--- src/rtl/zero_to_five_up_timer.sv ---
// MM:SS BCD up-counter for the irrigation timer: counts ticks from 00:00 up to a
// latched target and saturates at 59:59 when the target cannot be reached.
module zero_to_five_up_timer #(
    parameter int MAX_TENS  = 5,
    parameter int MAX_UNITS = 9
) (
    input  logic       clk,
    input  logic       rst,
    input  logic       tick,
    input  logic       start,
    input  logic       stop,
    input  logic       clear,
    input  logic [7:0] target_min,
    input  logic [7:0] target_sec,
    output logic [3:0] sec_units,
    output logic [3:0] sec_tens,
    output logic [3:0] min_units,
    output logic [3:0] min_tens,
    output logic       running,
    output logic       done,
    output logic       finished
);

    localparam logic [3:0] TENS_TOP  = 4'(MAX_TENS);
    localparam logic [3:0] UNITS_TOP = 4'(MAX_UNITS);

    typedef enum logic [1:0] {
        ST_IDLE,
        ST_RUN,
        ST_PAUSE,
        ST_DONE
    } state_t;

    state_t     state;
    state_t     state_next;

    logic [7:0] tgt_min;
    logic [7:0] tgt_sec;
    logic [7:0] tgt_min_next;
    logic [7:0] tgt_sec_next;

    logic [3:0] su_next;
    logic [3:0] st_next;
    logic [3:0] mu_next;
    logic [3:0] mt_next;
    logic       done_next;

    logic [3:0] su_inc;
    logic [3:0] st_inc;
    logic [3:0] mu_inc;
    logic [3:0] mt_inc;
    logic       carry_su;
    logic       carry_st;
    logic       carry_mu;
    logic       at_max;

    logic [7:0] cur_min;
    logic [7:0] cur_sec;
    logic [7:0] inc_min;
    logic [7:0] inc_sec;

    // Ripple BCD increment of the displayed count
    always_comb begin
        carry_su = (sec_units == UNITS_TOP);
        carry_st = carry_su && (sec_tens == TENS_TOP);
        carry_mu = carry_st && (min_units == UNITS_TOP);
        at_max   = carry_mu && (min_tens == TENS_TOP);

        su_inc = carry_su ? '0 : sec_units + 4'd1;
        st_inc = sec_tens;
        if (carry_su) begin
            st_inc = (sec_tens == TENS_TOP) ? '0 : sec_tens + 4'd1;
        end
        mu_inc = min_units;
        if (carry_st) begin
            mu_inc = (min_units == UNITS_TOP) ? '0 : min_units + 4'd1;
        end
        mt_inc = min_tens;
        if (carry_mu) begin
            mt_inc = (min_tens == TENS_TOP) ? '0 : min_tens + 4'd1;
        end
    end

    assign cur_min = {min_tens, min_units};
    assign cur_sec = {sec_tens, sec_units};
    assign inc_min = {mt_inc, mu_inc};
    assign inc_sec = {st_inc, su_inc};

    always_comb begin
        state_next   = state;
        tgt_min_next = tgt_min;
        tgt_sec_next = tgt_sec;
        su_next      = sec_units;
        st_next      = sec_tens;
        mu_next      = min_units;
        mt_next      = min_tens;
        done_next    = 1'b0;

        case (state)
            ST_IDLE: begin
                if (clear) begin
                    su_next = '0;
                    st_next = '0;
                    mu_next = '0;
                    mt_next = '0;
                end else if (start) begin
                    state_next   = ST_RUN;
                    su_next      = '0;
                    st_next      = '0;
                    mu_next      = '0;
                    mt_next      = '0;
                    tgt_min_next = target_min;
                    tgt_sec_next = target_sec;
                end
            end
            ST_RUN: begin
                if (clear) begin
                    state_next = ST_IDLE;
                    su_next    = '0;
                    st_next    = '0;
                    mu_next    = '0;
                    mt_next    = '0;
                end else if (stop) begin
                    state_next = ST_PAUSE;
                end else if (start) begin
                    state_next = ST_RUN;
                end else if (cur_min == tgt_min && cur_sec == tgt_sec) begin
                    // Only reachable with a 00:00 target; every other match exits on the tick
                    state_next = ST_DONE;
                    done_next  = 1'b1;
                end else if (tick) begin
                    if (at_max) begin
                        state_next = ST_DONE;
                        done_next  = 1'b1;
                    end else begin
                        su_next = su_inc;
                        st_next = st_inc;
                        mu_next = mu_inc;
                        mt_next = mt_inc;
                        if (inc_min == tgt_min && inc_sec == tgt_sec) begin
                            state_next = ST_DONE;
                            done_next  = 1'b1;
                        end
                    end
                end
            end
            ST_PAUSE: begin
                if (clear) begin
                    state_next = ST_IDLE;
                    su_next    = '0;
                    st_next    = '0;
                    mu_next    = '0;
                    mt_next    = '0;
                end else if (start) begin
                    state_next = ST_RUN;
                end
            end
            ST_DONE: begin
                if (clear) begin
                    state_next = ST_IDLE;
                    su_next    = '0;
                    st_next    = '0;
                    mu_next    = '0;
                    mt_next    = '0;
                end else if (start) begin
                    state_next   = ST_RUN;
                    su_next      = '0;
                    st_next      = '0;
                    mu_next      = '0;
                    mt_next      = '0;
                    tgt_min_next = target_min;
                    tgt_sec_next = target_sec;
                end
            end
            default: begin
                state_next = ST_IDLE;
                su_next    = '0;
                st_next    = '0;
                mu_next    = '0;
                mt_next    = '0;
            end
        endcase
    end

    always_ff @(posedge clk or posedge rst) begin
        if (rst) begin
            state     <= ST_IDLE;
            tgt_min   <= '0;
            tgt_sec   <= '0;
            sec_units <= '0;
            sec_tens  <= '0;
            min_units <= '0;
            min_tens  <= '0;
            running   <= 1'b0;
            done      <= 1'b0;
            finished  <= 1'b0;
        end else begin
            state     <= state_next;
            tgt_min   <= tgt_min_next;
            tgt_sec   <= tgt_sec_next;
            sec_units <= su_next;
            sec_tens  <= st_next;
            min_units <= mu_next;
            min_tens  <= mt_next;
            running   <= (state_next == ST_RUN);
            done      <= done_next;
            finished  <= (state_next == ST_DONE);
        end
    end

endmodule
--- config.mk ---
export PLATFORM = ihp-sg13g2
export DESIGN_NAME = zero_to_five_up_timer
export DESIGN_NICKNAME = d
export VERILOG_FILES = /design/src/rtl/zero_to_five_up_timer.sv
export SDC_FILE = /design/constraint.sdc
export NUM_CORES = 1
export LEC_CHECK = 0
export BUFFER_PORTS_ARGS = -buffer_cell sg13g2_buf_2
export CELL_PAD_IN_SITES_DETAIL_PLACEMENT = 2
export CELL_PAD_IN_SITES_GLOBAL_PLACEMENT = 2
export CORE_ASPECT_RATIO = 2
export CORE_MARGIN = 24
export CORE_UTILIZATION = 41
export DETAILED_ROUTE_END_ITERATION = 10
export PLACE_DENSITY = 0.92
export SLEW_MARGIN = 0
export SYNTH_ARGS = -nofsm -noshare
export SYNTH_HDL_FRONTEND = slang
export SYNTH_SLANG_ARGS = --single-unit
--- constraint.sdc ---
create_clock -name clk -period 4.8 [get_ports clk]
set_input_delay 0.96 -clock clk [delete_from_list [all_inputs] [get_ports clk]]
set_output_delay 0.96 -clock clk [all_outputs]
set_load 0.01 [all_outputs]
# Yosys cells after proc, flatten, opt, wreduce, memory -nomap -nowiden
# Index checks and enable logic that the tools add are counted.
[op_classes] n_addsub=4 n_div=0 n_reduce_logical=10 n_mux=57 order_cmp=0 shifts=0 n_mul=0 eq_ne=20 bitwise_logic=1
[ops] op="4-bit two-way mux" count=34
[ops] op="4-bit one-hot mux with 3 select lines" count=4
[ops] op="8-bit equality test" count=4
[ops] op="2-bit two-way mux" count=10
[ops] op="4-bit by 1-bit adder with 4-bit output, second input constant" count=4
[ops] op="3-bit != test, second input constant" count=5
[ops] op="4-bit by 3-bit equality test with 1-bit output, second input constant" count=2
[ops] op="4-bit equality test, second input constant" count=2
[ops] op="1-bit two-way mux" count=8
[ops] op="7-bit AND reduction" count=1
[ops] op="2-bit equality test, second input constant" count=3
[ops] op="2-bit one-hot mux with 3 select lines" count=1
[ops] op="1-bit logical AND" count=5
[ops] op="2-bit by 1-bit equality test with 1-bit output, second input constant" count=2
[ops] op="2-bit OR reduction" count=2
[ops] op="3-bit by 1-bit != test with 1-bit output, second input constant" count=1
[ops] op="3-bit AND reduction" count=1
[ops] op="2-bit zero test" count=1
[ops] op="2-bit != test, second input constant" count=1
[ops] op="1-bit NOT" count=1
[word_totals] word_cells=102 rom_bits=0 mem_count=0 input_bits=22 reg_bits=37 out_inout_bits=19 mem_bits_rw=0 latchBits=0

# Depth between registers and ports, before layout
[depth] word_depth=15 depth_mapped=12 ltp_nobuf=8

# Least setup slack after synthesis
# OpenSTA, ideal clock, no wires.
[synth_timing] kind="input port to flip-flop" start="in clear" end="reg running" path_buffers=0 setup_slack_ns=2.847 stages=8 t_required_ns=4.683 setup_ns=0.117 arrival_time_ns=1.835 path_cell_list="inv_1 nand3b_1 a21o_1 nor4_1 nand4_1 nor4_2 a21oi_2 and3_1"
[synth_via] elab_chain_cells=3 word_cells_on_any_way=5 cone_classes="eq/ne: 1; mux: 4"
[synth_lines] item="from (decl)" line="12" source="input logic clear,"
[synth_lines] item="2-bit two-way mux, on equally long branches" line="101, 117, 148"
[synth_lines] item="2-bit one-hot mux with 3 select lines *" line="99" source="case (state)"
[synth_lines] item="2-bit by 1-bit equality test with 1-bit output *" line="205" source="running <= (state_next == ST_RUN);"
[synth_lines] item="to (signal assigned)" line="205"
[synth_lines] item="to (decl)" line="19" source="output logic running,"
# Mark *: on every way between the ends. The rest lies on a longest branch, timed or not.
# A chain may end at the register's enable or synchronous reset.

# Worst setup path in the final report
# Same ends and word-level chain as after synthesis.

==> run summary <==
Critical Path RT -> 4860 ps
Pin slew with the least headroom to its limit -> 389.8 ps
Switch share -> 20.66%
Row count -> 38
Status -> completed
Overall Global Routing Usage -> 6.602%
XOR/XNOR share of the synthesized area -> 8.174%
Final min period -> 2053 ps
Area grow syn2layout -> 12.06%
Critical path arrival -> 2120 ps
Pint -> 644.4 µW
Inserted Clock Buffers -> 9
Worst-case hold slack -> 326.6 ps
Root Buffer -> buf_8
Setup TNS -> 0 ps
Wire length on Metal2 -> 6661 µm
Global-route wire length before repair -> 16,600 µm
Cells after Synth -> 283
Routed wl Metal3 -> 3688 µm
Die Span X -> 121.6 µm
Hold WC Path Type -> reg2reg
Ratio of cells with drive above 1 in the final layout -> 17.94%
I/O Pins -> 41
Worst setup EP type -> register
Layout Skew -> 5.075 ps
Post-CTS Setup Inserts -> 0
Max-fanout violation count -> 0
Clock Power Share -> 27.9%
Crit-path cells -> buf_2 > inv_1 > nand3b_1 > a21o_1 > nor4_1 > nand4_1 > nor4_2 > a21oi_2 > and3_1
Clock tree from TritonCTS -> built
Slowest-stage cell, CP -> nand4_1
Largest family of logic cells by synthesized area -> simple AND/OR/NAND/NOR gates
Grt ovf -> 0
Final Non-Filler Cells -> 340
RSZ-0062 raised after global routing -> no
Synth Register Bits -> 37
WS Path Type -> in2reg
Routed wire length -> 10,960 µm
Die area -> 0.02373 mm²
Drt pass-1 iters -> 4
CP peak stage delay -> 170 ps
Initial core utilization -> 42.09%
RD Place Congestion -> 0.4587
Final hold vios -> 0
MaxCap Viol Count -> 0
Highest clock rate -> 0.4870 GHz
Chip height -> 195.2 µm
Mux cell area share after synthesis -> 5.313%
Post-synthesis sequential area ratio -> 40.83%
PD cells -> 163.3 mW/mm²
Combinational Power Share -> 13.5%
Resized cells post-CTS -> 0
Synth warn -> 1
Mapped Area -> 0.004440 mm²
Sequential Power Share -> 58.6%
# diodes -> 0
Complex-gate fraction of the synthesized area -> 14.50%
Largest net degree at the start of global routing -> 9
DR iter-0 viols -> 171
Switching power -> 167.9 µW
Final Net Count -> 361
Clk buf depth -> 2
Peak supply drop -> 1.828 mV
Final slew viol count -> 0
Clk Latency, worst-skew pair -> 180 ps
Initial antenna violation count -> 0
Clk slew on worst S/H paths -> 30 ps
Number of global-route vias before repair -> 2,306
Total number of vias -> 2,318
Final setup violating endpoints -> 0
Avg WL per Cell -> 32.22 µm
Rel. slew slack -> 84.45%
Placed cells -> 328
Clk sinks -> 37
Distinct cell type count of the synthesized netlist -> 36
Worst Path Max Fanout -> 4
Cts hold-fix bufs -> 0
Fin crit share -> 42.78%
Via/cell ratio -> 6.818
Startpoint Class -> input pin
Fillers -> 715
Leak Pwr -> 362.1 nW
Core Box Area -> 0.01055 mm²
Synthesized Nets -> 305
Tap cells -> 0
Port Buffers -> 40
Metal4 Wirelength -> 606 µm
Hpwl dp -> 8695 µm
Simple-Gate Fraction of Synth Area -> 25.34%
DRT antenna net count -> 0
Post-route DRC -> 0
H-tree lvl count -> 3
Avg Cell Area, Syn -> 15.69 µm²
registers in the layout (all words and copies together), names as in the netlist:
signal     count
sec_units      4
done           1
min_units      4
finished       1
min_tens       4
state          2
sec_tens       4
tgt_min        8
tgt_sec        8
running        1
cell usage in the layout (no fill, tap or decap), drive strengths merged, types with 3 or more instances in the layout:
| master | instances |
|---|---|
| nand3b | 4 |
| nor3 | 3 |
| nand2b | 15 |
| inv | 15 |
| nand4 | 9 |
| mux2 | 13 |
| nor2b | 9 |
| a21oi | 14 |
| dfrbpq | 37 |
| o21ai | 34 |
| nor4 | 7 |
| xor2 | 11 |
| or2 | 3 |
| a22oi | 7 |
| a21o | 6 |
| nor2 | 24 |
| nand3 | 9 |
| a221oi | 3 |
| or3 | 4 |
| buf | 68 |
| xnor2 | 14 |
| and2 | 7 |
| nand2 | 18 |
| and3 | 3 |
synth_stat cells:
master,n,share of area [%]
a21o_1,5,1.4
a21o_2,1,0.33
a21oi_1,12,2.5
a21oi_2,2,0.65
a221oi_1,3,0.98
a22oi_1,7,1.7
and2_1,7,1.4
and3_1,3,0.86
and4_1,2,0.65
buf_1,6,0.98
buf_2,2,0.41
buf_4,1,0.33
buf_8,5,2.7
dfrbpq_1,37,41
inv_1,12,1.5
mux2_1,13,5.3
nand2_1,17,2.8
nand2_2,1,0.25
nand2b_1,13,2.7
nand2b_2,2,0.65
nand3_1,9,1.8
nand3b_1,4,1.1
nand4_1,9,2.2
nor2_1,23,3.8
nor2_2,1,0.25
nor2b_1,9,1.8
nor3_1,3,0.61
nor4_1,5,1.2
nor4_2,2,0.98
o21ai_1,34,6.9
or2_1,3,0.61
or3_1,2,0.57
or3_2,2,0.65
or4_2,1,0.37
xnor2_1,14,4.6
xor2_1,11,3.6
routing by layer:
metal	global-route usage, %	part of all wire (%)	up-vias
Metal5	0	0	-
Metal4	0.3449	5.5	0
Metal3	7.684	34	74
Metal2	19.56	61	1110
Metal1	-	-	1134
power by group through the flow:
stage	clock network [mW]	registers, mW	logic, mW
3_3_place_gp	0	0.479	0.104
2_1_floorplan	0	0.473	0.0758
5_1_grt	0.243	0.480	0.119
3_5_place_dp	0	0.480	0.108
4_1_cts	0.230	0.477	0.109
6_report	0.227	0.477	0.110
cell families (layout without fill, tap and decap cells):
family	count (synthesis)	in the layout
DFF	37	37
muxes	13	13
buffers and inverters	26	83
AOI/OAI and AO/OA	64	64
xor gates and xnor gates	25	25
and+or+nand+nor	118	118
worst max-delay path, delay by kind of cell:
kind	cells	cell delay [ps]
compound gates	2	270
buf+inv	2	150
simple gates	5	720
cell type report:
type	count	area, µm²	share of cell area [%]
multi-input cells	220	2368	47.59
flip-flops and latches	37	1813	36.43
repair buffers	59	500.8	10.07
clock buffers	9	212.3	4.267
inverters	12	65.32	1.313
clock inverters	3	16.33	0.3282
per-stage QoR:
step	utilization, %	setup WS (ps)	area (µm²)	power, mW
6_report	47.16	2747	4975	0.8127
5_1_grt	47.16	2628	4975	0.8424
4_1_cts	47.16	2774	4975	0.8165
3_5_place_dp	44.99	2584	4746	0.5883
3_3_place_gp	44.99	2642	4746	0.5826
2_1_floorplan	-	2847	4440	0.5492
path summary, 6_finish.rpt:
check / depth (start not counted) / slack (ps) / to / start
worst max-delay path: 9 / 2750 / running / clear
worst min-delay path: 1 / 330 / tgt_min[0] / tgt_min[0]
worst max register to register: 9 / 2780 / min_units[0] / sec_tens[3]
worst min register to register: 1 / 330 / tgt_min[0] / tgt_min[0]
max in group asynchronous: 5 / 2970 / sec_units[3] / rst
min in group asynchronous: 2 / 1080 / finished / rst
Power figures use the tool's default switching activity.
